--- src/rtl/nibble_serial_adder_pkg.sv ---
// Shared constants for the nibble-serial adder: controller state encoding and
// the nibble width handled per clock by the datapath adder.
package nibble_serial_adder_pkg;

  localparam int NIB_W = 4;

  typedef enum logic [1:0] {
    IDLE = 2'd0,
    RUN  = 2'd1,
    DONE = 2'd2
  } state_e;

endpackage

--- src/rtl/FourBitFullAdder.sv ---
// Combinational 4-bit adder with carry-in/carry-out; the per-nibble datapath
// element driven by nibble_serial_adder.
module FourBitFullAdder (
  input  logic [3:0] A,
  input  logic [3:0] B,
  input  logic       Cin,
  output logic [3:0] Sum,
  output logic       Cout
);

  logic [4:0] c;

  assign c[0] = Cin;

  for (genvar i = 0; i < 4; i++) begin : g_bit
    assign Sum[i]   = A[i] ^ B[i] ^ c[i];
    assign c[i + 1] = (A[i] & B[i]) | (c[i] & (A[i] ^ B[i]));
  end

  assign Cout = c[4];

endmodule

--- src/rtl/nibble_serial_adder.sv ---
// Multi-word adder that processes one nibble per clock, LS nibble first,
// with a registered inter-nibble carry and valid/ready on both sides.
module nibble_serial_adder
  import nibble_serial_adder_pkg::*;
#(
  parameter int WIDTH = 16
) (
  input  logic             clk,
  input  logic             rst_n,
  input  logic             in_valid,
  output logic             in_ready,
  input  logic [WIDTH-1:0] a,
  input  logic [WIDTH-1:0] b,
  input  logic             cin,
  output logic             out_valid,
  input  logic             out_ready,
  output logic [WIDTH-1:0] sum,
  output logic             cout,
  output logic             ovf
);

  localparam int NIBBLES = WIDTH / NIB_W;
  localparam int CNT_W   = (NIBBLES > 1) ? $clog2(NIBBLES) : 1;

  if ((WIDTH < NIB_W) || ((WIDTH % NIB_W) != 0)) begin : g_bad_width
    $error("nibble_serial_adder: WIDTH must be a multiple of 4 and at least 4");
  end

  state_e           state_q, state_d;
  logic [WIDTH-1:0] a_sh_q, a_sh_d;
  logic [WIDTH-1:0] b_sh_q, b_sh_d;
  logic [WIDTH-1:0] res_q, res_d;
  logic [CNT_W-1:0] cnt_q, cnt_d;
  logic             carry_q, carry_d;
  logic             msb_a_q, msb_a_d;
  logic             msb_b_q, msb_b_d;

  logic             accept;
  logic             last_nib;
  logic [NIB_W-1:0] fa_sum;
  logic             fa_cout;

  assign accept   = in_valid && in_ready;
  assign last_nib = (cnt_q == CNT_W'(NIBBLES - 1));

  FourBitFullAdder u_fa (
    .A    (a_sh_q[NIB_W-1:0]),
    .B    (b_sh_q[NIB_W-1:0]),
    .Cin  (carry_q),
    .Sum  (fa_sum),
    .Cout (fa_cout)
  );

  always_ff @(posedge clk or negedge rst_n) begin
    if (!rst_n) begin
      state_q <= IDLE;
      a_sh_q  <= '0;
      b_sh_q  <= '0;
      res_q   <= '0;
      cnt_q   <= '0;
      carry_q <= 1'b0;
      msb_a_q <= 1'b0;
      msb_b_q <= 1'b0;
    end else begin
      state_q <= state_d;
      a_sh_q  <= a_sh_d;
      b_sh_q  <= b_sh_d;
      res_q   <= res_d;
      cnt_q   <= cnt_d;
      carry_q <= carry_d;
      msb_a_q <= msb_a_d;
      msb_b_q <= msb_b_d;
    end
  end

  always_comb begin
    state_d = state_q;
    case (state_q)
      IDLE:    if (accept) state_d = RUN;
      RUN:     if (last_nib) state_d = DONE;
      DONE:    if (out_ready) state_d = IDLE;
      default: state_d = IDLE;
    endcase
  end

  always_comb begin
    in_ready  = (state_q == IDLE);
    out_valid = (state_q == DONE);
  end

  // Result fills from the top so the LS nibble lands at [3:0] after NIBBLES shifts.
  always_comb begin
    a_sh_d  = a_sh_q;
    b_sh_d  = b_sh_q;
    res_d   = res_q;
    cnt_d   = cnt_q;
    carry_d = carry_q;
    msb_a_d = msb_a_q;
    msb_b_d = msb_b_q;
    if (accept) begin
      a_sh_d  = a;
      b_sh_d  = b;
      carry_d = cin;
      cnt_d   = '0;
      msb_a_d = a[WIDTH-1];
      msb_b_d = b[WIDTH-1];
    end else if (state_q == RUN) begin
      a_sh_d  = a_sh_q >> NIB_W;
      b_sh_d  = b_sh_q >> NIB_W;
      res_d   = (res_q >> NIB_W) | (WIDTH'(fa_sum) << (WIDTH - NIB_W));
      carry_d = fa_cout;
      cnt_d   = cnt_q + CNT_W'(1);
    end
  end

  assign sum  = res_q;
  assign cout = carry_q;
  assign ovf  = (msb_a_q == msb_b_q) && (res_q[WIDTH-1] != msb_a_q);

endmodule

--- config.mk ---
export PLATFORM = asap7
export DESIGN_NAME = nibble_serial_adder
export DESIGN_NICKNAME = d
export VERILOG_FILES = /design/src/rtl/nibble_serial_adder_pkg.sv /design/src/rtl/FourBitFullAdder.sv /design/src/rtl/nibble_serial_adder.sv
export SDC_FILE = /design/constraint.sdc
export NUM_CORES = 1
export LEC_CHECK = 0
export BUFFER_PORTS_ARGS = -buffer_cell BUFx2_ASAP7_75t_R
export CORE_MARGIN = 0.5
export CORE_UTILIZATION = 51
export CORNER = WC
export DETAILED_ROUTE_END_ITERATION = 16
export GPL_TIMING_DRIVEN = 0
export PLACE_DENSITY = 0.89
export RECOVER_POWER = 100
export SLEW_MARGIN = 20
export SYNTH_ARGS = -nofsm -noshare
export SYNTH_HDL_FRONTEND = slang
export SYNTH_SLANG_ARGS = --single-unit
--- constraint.sdc ---
# times in ps, capacitances in fF
create_clock -name clk -period 430 [get_ports clk]
set_input_delay 0 -clock clk [delete_from_list [all_inputs] [get_ports clk]]
set_output_delay 0 -clock clk [all_outputs]
set_load 0.5 [all_outputs]
==> results of run 1 <==
==> routing by layer <==
layer  global-route usage  routed length [um]  up-vias
M7                      0                   0        -
M6                      0                   0        0
M5                0.02646                  29        0
M4                0.02738                 108       43
M3                 0.2622                 564      296
M2                 0.2568                 315     1981
M1                      -                   -     1372
==> sequential cells by signal (all words and copies together), names as in the netlist <==
register	cells
cnt_q	2
msb_a_q	1
cout	1
a_sh_q	16
state_q	2
b_sh_q	16
sum	16
msb_b_q	1
==> layout make-up <==
cell class	count	area (um2)	share of cell area
clock inverters	1	0.1166	0.001967
flip-flops and latches	55	20.85	0.3515
inverters	67	3.003	0.05064
tie cells	55	2.406	0.04056
clock buffers	7	0.7727	0.01303
well taps	68	1.983	0.03343
repair buffers	142	10.35	0.1745
plain buffers	26	2.085	0.03515
multi-input cells	149	17.74	0.2992
==> final timing paths <==
| check | endpoint | from | cells past startpoint |
|---|---|---|---|
| setup / recovery | sum[15]$_DFFE_PN0P_ | a_sh_q[0]$_DFFE_PN0P_ | 10 |
| hold / removal | a_sh_q[4]$_DFFE_PN0P_ | a[4] | 6 |
| setup reg to reg | sum[15]$_DFFE_PN0P_ | a_sh_q[0]$_DFFE_PN0P_ | 10 |
| hold reg to reg | sum[14]$_DFFE_PN0P_ | sum[14]$_DFFE_PN0P_ | 1 |
| max in group asynchronous | b_sh_q[11]$_DFFE_PN0P_ | rst_n | 7 |
| min in group asynchronous | sum[6]$_DFFE_PN0P_ | rst_n | 6 |
==> power breakdown <==
part	switching [mW]	internal [mW]	total (mW)
sequential	0.0423	0.202	0.245
combinational	0.182	0.177	0.359
clock	0.0384	0.0264	0.0649
total	0.263	0.405	0.668
==> cells by family (layout without fill, tap and decap cells) <==
family,Yosys count,after routing,share of synthesized area
AND/OR/NAND/NOR,58,58,0.1212
adder cells (fa/ha/maj),4,4,0.01860
AO/OA/AOI/OAI,87,87,0.2644
buffers and inverters,93,243,0.1199
flip-flops,55,55,0.4749
other,1,55,0.0009963
==> critical path: stages (launching register included) <==
cell and delay (ps):
DFFASRHQNx1_ASAP7_75t_R 116, INVx2_ASAP7_75t_R 23, FAx1_ASAP7_75t_R 37, INVx1_ASAP7_75t_R 27, FAx1_ASAP7_75t_R 33, INVx1_ASAP7_75t_R 28
FAx1_ASAP7_75t_R 35, INVx1_ASAP7_75t_R 27, FAx1_ASAP7_75t_R 79, AND3x1_ASAP7_75t_R 40, AOI21x1_ASAP7_75t_R 20
==> cell usage in the layout (no fill, tap or decap), drive strengths merged <==
master,synthesis,routed
OR3,13,13
AOI21,4,4
FA,4,4
AND3,33,33
OA211,1,1
AO211,1,1
INV,67,68
AND4,1,1
NAND2,1,1
TIEHI,1,55
AOI211,25,25
OA21,12,12
BUF,26,175
NOR2,5,5
AO22,10,10
AO221,2,2
AND2,5,5
DFFASRHQN,55,55
AO21,5,5
AO32,27,27
==> through the flow <==
step	TNS [ps]	setup slack [ps]	hold slack (ps)	power [mW]
after CTS	-87.09	-71.29	3.476	0.6679
after detailed placement	-65.39	-57.32	10.97	0.5910
after global routing	-131.7	-96.31	0.4705	0.6908
final	-81.52	-62.94	2.268	0.6684
after floorplan	-5.493	-5.493	-28.25	0.5173
after global placement	-48.51	-48.51	39.44	0.5793
==> what timing repair did <==
action / CTS / global route
setup buffers: 1 / 0
endpoints found under the hold margin: 92 / 0
resized for setup: 1 / 0
setup endpoints to repair: 2 / 2
pin swaps: 3 / 2
hold buffers: 83 / 0
==> Flow_metrics.wiki, run 1 <==
{| class="wikitable"
! Metric !! Value
|-
| H-Tree Level Count || 2
|-
| Total standard cell area after synthesis || roughly 44 um2
|-
| Max-slew violation count || 0
|-
| Most frequent cell after synthesis || INVx1_ASAP7_75t_R
|-
| Final wirelength || 1017 um
|-
| Port buffer count || 56
|-
| Clock transition at the register clock pins on the worst setup and hold paths after CTS || 79 ps
|-
| Setup-failing EPs final || 2
|-
| Share of synthesized flip-flops with an asynchronous set or reset || 1.000
|-
| Combined global-route utilization of all metal layers || 0.1181
|-
| Routability congestion estimate from global placement || 0.5636
|-
| Result of the run || complete, but fails checks
|-
| TritonCTS sink count || 55
|-
| CTS tree || built
|-
| Chip Width || 10.28 um
|-
| Post-synthesis cell type count || 27
|-
| Primary FF master, synth || DFFASRHQNx1_ASAP7_75t_R
|-
| Category of the critical setup timing path || reg2reg
|-
| Top-level I/O count || 57
|-
| Final period demand of the worst path || 492.9 ps
|-
| Final hold vios || 0
|-
| Achievable frequency || roughly 2.0 GHz
|-
| Die area || 105.6 um2
|-
| Half-perimeter wire length of the detailed placement result || about 680 um
|-
| First-pass GRT wire length || around 1600 um
|-
| DR iter-0 viols || 83
|-
| Worst setup margin || -62.94 ps
|-
| Ratio of final minimum period to clock period || 1.146
|-
| Post-Layout Cell Count || 570
|-
| Standard cell core area || 84.77 um2
|-
| Top cell types by occurrence after synthesis || INVx1_ASAP7_75t_R, DFFASRHQNx1_ASAP7_75t_R, AND3x1_ASAP7_75t_R
|-
| Placement-stage cell area || ~53 um2
|-
| Fraction of the yosys area taken by sequential cells || 0.4749
|-
| Fraction of synthesized cell area taken by the top area cell type || 0.4749
|-
| Post-route clock skew || 9.516 ps
|-
| Worst Path Arrival || 555 ps
|-
| Power density normalized to cell area || 11270 nW/um2
|-
| DRC viols || 0
|-
| Initial core utilization || 0.5179
|-
| Rows || 34
|-
| Top area cells in the synthesized netlist || DFFASRHQNx1_ASAP7_75t_R, AOI211x1_ASAP7_75t_R, AO32x1_ASAP7_75t_R
|-
| Number of vias after detailed routing || 3692
|-
| Fraction of final layout cells sized beyond drive strength 1 || 0.3984
|-
| Failing checks || negative setup slack
|-
| Worst Path Max Fanout || 3
|-
| Max rail drop VDD || about 3.8 mV
|-
| Max-capacitance violation count || 0
|-
| Most area-hungry cell type in the Yosys netlist || DFFASRHQNx1_ASAP7_75t_R
|-
| Leakage power || 522.3 nW
|-
| Worst setup EP type || flop
|-
| Filler Cell Count || 420
|-
| Instance count after placement with tap cells included || about 480
|-
| Number of diodes || 0
|-
| Average cell area after synthesis || ~0.15 um2
|-
| Maximum number of buffers from clock root to sink || 2
|-
| Die height || 10.28 um
|-
| Slew at the pin closest to its max-slew limit || 165.3 ps
|-
| Flop and latch count out of synthesis || 55
|-
| Path type of the worst min-delay path || in2reg
|-
| Number of nets in the finished design || 542
|-
| Global route total overflow || 0
|-
| Slew margin rel. || 0.4835
|-
| Drt wl/cell || 1.784 um
|-
| Number of global-route vias before repair || 3666
|-
| Number of vias per cell after detailed routing || around 6.5
|-
| CTS Root Buffer Type || BUFx2_ASAP7_75t_R
|-
| End-of-flow core utilization || 0.6997
|-
| Required time of the worst setup path || 492 ps
|-
| Number of warnings issued by yosys || 1
|-
| Unrepaired setup endpoints after global routing || true
|-
| Detailed-router iteration count before antenna repair || 4
|-
| CP Launch Type || flop
|-
| Post-route standard cell area excluding fillers || around 59 um2
|-
| Worst reg-to-reg setup slack || -63 ps
|-
| Pin count of the biggest net entering global routing || 25
|-
| Number of nets with antenna violations after routing || 0
|-
| Total CTS buffers || 5
|-
| Layout Area Growth over Synthesis || 35.11%
|-
| Syn Inst Count || 298
|-
| Worst-Skew Late Latency || 90 ps
|}
(Power assumes the default switching activity.)
==> inputs of run 2 (changes only) <==
Settings changed: CORE_ASPECT_RATIO set to 1.4, CORE_MARGIN 0.5 to 0.75, REMOVE_ABC_BUFFERS set to 1.
==> run 2 against run 1 <==
  * The run still ends with negative setup slack unresolved
  * Worst setup slack gained 38 ps
  * Largest power group unchanged
  * Clock power shrank 4.5%
  * Combinational power shrank 5.8%
  * Worst hold slack lost 0.49 ps
  * First-iteration DRC count shrank 11%
  * Sequential cell count is the same
  * Register-to-register slack gained 38 ps
  * Power shrank 4.1%
  * Sequential power shrank 2%
  * Non-clock buffer count shrank 18
==> Flow_metrics.wiki, run 2 (synthesis gave the netlist of run 1 again) <==
{| class="wikitable"
! Metric !! Value
|-
| Worst setup EP type || flop
|-
| Path type of the worst min-delay path || in2reg
|-
| DR iter-0 viols || 74
|-
| Slew margin rel. || 0.4923
|-
| H-Tree Level Count || 2
|-
| Critical-path cell with the highest stage delay || DFFASRHQNx1_ASAP7_75t_R
|-
| Unrepaired setup endpoints after global routing || true
|-
| CTS tree || built
|-
| CP Launch Type || flop
|-
| Final hold vios || 0
|-
| Number of nets in the finished design || about 520
|-
| Routability congestion estimate from global placement || 0.5168
|-
| Most common cell after layout, fill and taps aside || BUFx2_ASAP7_75t_R
|-
| Port buffer count || 56
|-
| Category of the critical setup timing path || reg2reg
|-
| Max-capacitance violation count || 0
|-
| DRC viols || 0
|-
| Commonest cells after routing, fill and taps aside || BUFx2_ASAP7_75t_R, INVx1_ASAP7_75t_R, DFFASRHQNx1_ASAP7_75t_R, TIEHIx1_ASAP7_75t_R, AND3x1_ASAP7_75t_R
|-
| Most frequent CP cell || FAx1_ASAP7_75t_R
|-
| TritonCTS sink count || 55
|-
| Maximum number of buffers from clock root to sink || 2
|-
| Half-perimeter wire length of the detailed placement result || 554.2 um
|-
| Worst Path Max Fanout || 2
|-
| Clock transition at the register clock pins on the worst setup and hold paths after CTS || 41 ps
|-
| Power after layout || 0.6412 mW
|-
| Pin count of the biggest net entering global routing || 45
|-
| Chip Width || 9.341 um
|-
| Standard cell core area || 84.56 um2
|-
| Top-level I/O count || 57
|-
| CP cell instances || INVx2, FAx1, INVx1, FAx1, INVx1, FAx1, INVx1, FAx1, AND3x1, AOI21x1
|-
| Global route total overflow || 0
|-
| Combined global-route utilization of all metal layers || 0.09767
|-
| Power density normalized to cell area || ~11000 nW/um2
|-
| Number of global-route vias before repair || 3370
|-
| Required time of the worst setup path || 485 ps
|-
| Slew at the pin closest to its max-slew limit || between 150 and 200 ps
|-
| Number of nets with antenna violations after routing || 0
|-
| Post-route clock skew || 6.073 ps
|-
| Failing checks || negative setup slack
|-
| Worst Path Arrival || 510 ps
|-
| Achievable frequency || 2.197 GHz
|-
| CTS Root Buffer Type || BUFx4_ASAP7_75t_R
|-
| Number of diodes || 0
|-
| Worst-Skew Late Latency || 85 ps
|-
| Detailed-router iteration count before antenna repair || 2
|-
| Total CTS buffers || 5
|-
| Worst reg-to-reg setup slack || -25 ps
|-
| Delay of the slowest cell on the worst path || about 100 ps
|-
| Placement-stage worst setup slack || -37.97 ps
|-
| Setup-failing EPs final || 1
|-
| Number of vias per cell after detailed routing || roughly 6
|-
| Number of vias after detailed routing || 3478
|-
| Final wirelength || 869 um
|-
| Leakage power || a little over 500 nW
|-
| First-pass GRT wire length || 1488 um
|-
| Die height || 12.48 um
|-
| Ratio of final minimum period to clock period || 1.058
|-
| Initial core utilization || 0.5191
|-
| Worst setup margin || -25.13 ps
|-
| Die area || 116.5 um2
|-
| Final period demand of the worst path || ~460 ps
|-
| Drt wl/cell || 1.541 um
|-
| Max-slew violation count || 0
|-
| Result of the run || complete, but fails checks
|-
| Max rail drop VDD || ~4.6 mV
|-
| Worst path bufs/invs || 4
|-
| Rows || 40
|-
| Largest delay share family, worst path || adder cells
|-
| Layout Area Growth over Synthesis || 33.54%
|-
| Fraction of final layout cells sized beyond drive strength 1 || 0.3781
|}
[run 2: power breakdown]
part           leakage [nW]  internal, mW  switching [mW]
clock network          14.4        0.0277          0.0343
logic                   358         0.168           0.169
registers               134         0.202          0.0391
total                   507         0.398           0.243
[run 2: timing repair]
item / CTS / global route
setup buffers: 5 / 0
hold endpoints to repair: 92 / 0
gates cloned: 0 / 0
hold buffers: 78 / 0
gates resized for setup: 3 / 0
endpoints found under the setup margin: 43 / 1
[run 2: final timing paths]
path,startpoint,depth (start not counted),end
min in group asynchronous,rst_n,6,sum[3]$_DFFE_PN0P_
max in group asynchronous,rst_n,7,a_sh_q[4]$_DFFE_PN0P_
worst max register to register,cout$_DFFE_PN0P_,10,sum[15]$_DFFE_PN0P_
worst min register to register,sum[12]$_DFFE_PN0P_,1,sum[12]$_DFFE_PN0P_
worst min-delay path,a[6],5,a_sh_q[6]$_DFFE_PN0P_
worst max-delay path,cout$_DFFE_PN0P_,10,sum[15]$_DFFE_PN0P_
[run 2: per-stage QoR]
stage                     area, um2  hold slack [ps]    util  setup TNS [ps]  instances
after CTS                     59.06           0.3915  0.6984          -26.17        564
after global placement        50.39            38.89  0.5959          -13114        462
after global routing          58.63           0.3802  0.6933          -47.40        564
final                         58.63            1.774  0.6933          -25.13        564
after floorplan               43.97           -28.25       -           -7484        326
after detailed placement      52.11            2.343  0.6162          -974.2        473
[run 2: tightest hold or removal path, stage by stage]
cell	delay, ps
BUFx2_ASAP7_75t_R	23
BUFx2_ASAP7_75t_R	26
INVx1_ASAP7_75t_R	12
AO32x1_ASAP7_75t_R	36
AOI211x1_ASAP7_75t_R	16
[run 2: final cells by class]
cell class	count	area [um2]
Clock buffer	8	0.8602
Fill cell	441	25.94
Inverter	67	3.033
Multi-Input combinational cell	149	17.74
Sequential cell	55	20.85
Tap cell	80	2.333
Tie cell	55	2.406
Timing Repair Buffer	150	11.40
[run 2: metal layers]
layer	track usage	wire, um
M2	0.1981	272
M3	0.2270	482
M4	0.02634	90
M5	0.02177	24
M6	0	0
M7	0	0
==> inputs of run 3 (changes only) <==
Settings changed: PLACE_DENSITY 0.89 to 0.82.
==> run 3 against run 2 <==
  * Critical endpoint is now sum[10]$_DFFE_PN0P_
  * The flow still finishes with violations (negative setup slack)
  * Fmax decreased by 2.9%
  * Clock power down 16%
  * Largest power group unchanged
  * Power fell by 2.2%
==> Flow_metrics.wiki, run 3 (synthesis gave the netlist of run 1 again) <==
{| class="wikitable"
! Metric !! Value
|-
| Seq pwr share || 0.384
|-
| M3 routed wirelength || 489 um
|-
| Final period demand of the worst path || 468.5 ps
|-
| Maximum number of buffers from clock root to sink || 2
|-
| Number of diodes || 0
|-
| Standard cell core area || 84.56 um2
|-
| Top-level I/O count || 57
|-
| CTS tree || built
|-
| Critical-path cell with the highest stage delay || DFFASRHQNx1_ASAP7_75t_R
|-
| M3 usage || 0.2221
|-
| M2 capacity usage during global routing || 0.1875
|-
| Setup-failing EPs final || 39
|-
| Total CTS buffers || 5
|-
| Failing checks || negative setup slack
|-
| Worst Path Arrival || approximately 530 ps
|-
| Clock transition at the register clock pins on the worst setup and hold paths after CTS || roughly 40 ps
|-
| Achievable frequency || 2.134 GHz
|-
| Part of the total power dissipated in combinational logic || 0.534
|-
| Detailed-router iteration count before antenna repair || 4
|-
| Half-perimeter wire length of the detailed placement result || 563 um
|-
| Clock group share of total power || 0.083
|-
| DRC viols || 0
|-
| CP cell instances || BUFx2, BUFx6f, BUFx4f, INVx3, AND2x4, OA21x2
|-
| Most utilized layer in the global route result || M3
|-
| Max rail drop VDD || 3.346 mV
|-
| Die height || about 12 um
|-
| Number of nets with antenna violations after routing || 0
|-
| Rows || 40
|-
| Placement-stage cell area || about 52 um2
|-
| Combined global-route utilization of all metal layers || 0.09514
|-
| First-pass GRT wire length || roughly 1400 um
|-
| Port buffer count || 56
|-
| Required time of the worst setup path || 489 ps
|-
| Initial core utilization || 0.5191
|-
| Worst reg-to-reg setup slack || -39 ps
|-
| Number of vias after detailed routing || between 3000 and 4000
|-
| Path type of the worst min-delay path || in2reg
|-
| Post-Layout Cell Count || 561
|-
| Drt wl/cell || 1.542 um
|-
| Final hold vios || 0
|-
| Worst setup margin || -38.52 ps
|-
| Switching pwr || 0.2397 mW
|-
| Pin count of the biggest net entering global routing || 45
|-
| Delay of the slowest cell on the worst path || between 100 and 150 ps
|-
| Internal cell power || 0.3870 mW
|-
| Worst setup EP type || flop
|-
| M4 track demand over resource || 0.02072
|-
| M2 Wirelength || 273 um
|-
| H-Tree Level Count || 2
|-
| Share of total power consumed by net switching || 0.3822
|-
| Chip Width || ~9.3 um
|-
| DR iter-0 viols || 68
|-
| Post-route clock skew || 5.383 ps
|-
| Instance count after placement with tap cells included || about 470
|-
| TritonCTS sink count || between 50 and 60
|-
| Result of the run || complete, but fails checks
|-
| Unrepaired setup endpoints after global routing || true
|-
| Slew margin rel. || 0.5131
|-
| Wire length on M4 || 72 um
|-
| Layout Area Growth over Synthesis || 32.61%
|-
| Number of nets in the finished design || 523
|-
| Worst Path Max Fanout || 38
|-
| Ratio of final minimum period to clock period || 1.090
|-
| Most common cell after layout, fill and taps aside || BUFx2_ASAP7_75t_R
|-
| Final wirelength || 865 um
|-
| Final-layout worst hold slack || 6.182 ps
|-
| Slew at the pin closest to its max-slew limit || 155.8 ps
|-
| Post-route standard cell area excluding fillers || about 58 um2
|-
| Final TNS setup || -941.5 ps
|-
| CP Launch Type || flop
|-
| CTS Root Buffer Type || BUFx4_ASAP7_75t_R
|-
| Worst-Skew Late Latency || 84 ps
|-
| Routability congestion estimate from global placement || 0.4969
|-
| Fraction of final layout cells sized beyond drive strength 1 || 0.3721
|-
| Number of global-route vias before repair || about 3400
|-
| Placement-stage worst setup slack || -43.84 ps
|-
| Global route total overflow || 0
|-
| Max-slew violation count || 0
|-
| Leakage power || 498.5 nW
|-
| Category of the critical setup timing path || reg2reg
|-
| Max-capacitance violation count || 0
|-
| Commonest cells after routing, fill and taps aside || BUFx2_ASAP7_75t_R, INVx1_ASAP7_75t_R, DFFASRHQNx1_ASAP7_75t_R, TIEHIx1_ASAP7_75t_R, AND3x1_ASAP7_75t_R
|-
| Die area || 116.5 um2
|-
| Power density normalized to cell area || 10770 nW/um2
|-
| Number of vias per cell after detailed routing || 6.348
|}
## run 3: cell types whose count changed in the layout (fill, tap and decap cells not counted)
cell                change
BUFx2_ASAP7_75t_R       -1
INVx1_ASAP7_75t_R       +1
BUFx6f_ASAP7_75t_R      -1
BUFx4f_ASAP7_75t_R      +1
BUFx10_ASAP7_75t_R      -1
BUFx3_ASAP7_75t_R       -1
INVx2_ASAP7_75t_R       -1
## run 3: power groups by stage
stage	Clock, mW	Sequential (mW)	Combinational, mW
after floorplan	0	0.256	0.234
after global placement	0	0.264	0.283
after detailed placement	0	0.248	0.318
after CTS	0.0529	0.241	0.339
after global routing	0.0560	0.244	0.355
final	0.0518	0.241	0.335
## run 3: critical path, delay by kind of cell (launching register included)
family / cells / cell delay, ps
simple gates: 1 / 87
compound gates: 1 / 57
buf+inv: 4 / 172
flops: 1 / 118
## run 3: worst paths after layout
check                                  startpoint                      to  cells after the start
min reg2reg                   sum[13]$_DFFE_PN0P_     sum[13]$_DFFE_PN0P_                      1
min in group asynchronous                   rst_n  b_sh_q[15]$_DFFE_PN0P_                      5
max reg2reg                state_q[0]$_DFFE_PN0P_     sum[10]$_DFFE_PN0P_                      6
max in group asynchronous                   rst_n      sum[1]$_DFFE_PN0P_                      6
min                                         a[15]  a_sh_q[15]$_DFFE_PN0P_                      4
max                        state_q[0]$_DFFE_PN0P_     sum[10]$_DFFE_PN0P_                      6
## run 3: per-stage QoR
step,total power [mW],util
floorplan,0.4903,-
global route,0.6550,0.6884
CTS,0.6324,0.6948
finish,0.6273,0.6884
global placement,0.5479,0.5959
detailed placement,0.5664,0.6169
## run 3: repair_timing
item	in CTS	in global routing
setup endpoints to repair	43	39
gates resized for setup	2	0
pin swaps	0	0
hold endpoints to repair	92	0
setup buffers	4	0
hold buffers	78	0
gates cloned	0	0
## run 3: cell type report
class	count	area [um2]
fillers	436	26.35
multi-input cells	149	17.74
well taps	80	2.333
inverters	67	3.018
clock buffers	6	0.5832
flip-flops and latches	55	20.85
tie cells	55	2.406
repair buffers	149	11.28
## run 3: routing by layer
layer  share of wire  vias to the layer above
M7                 0                        -
M1                 -                     1333
M2              0.32                     1952
M4             0.083                       45
M5             0.035                        0
M6                 0                        0
M3              0.57                      231
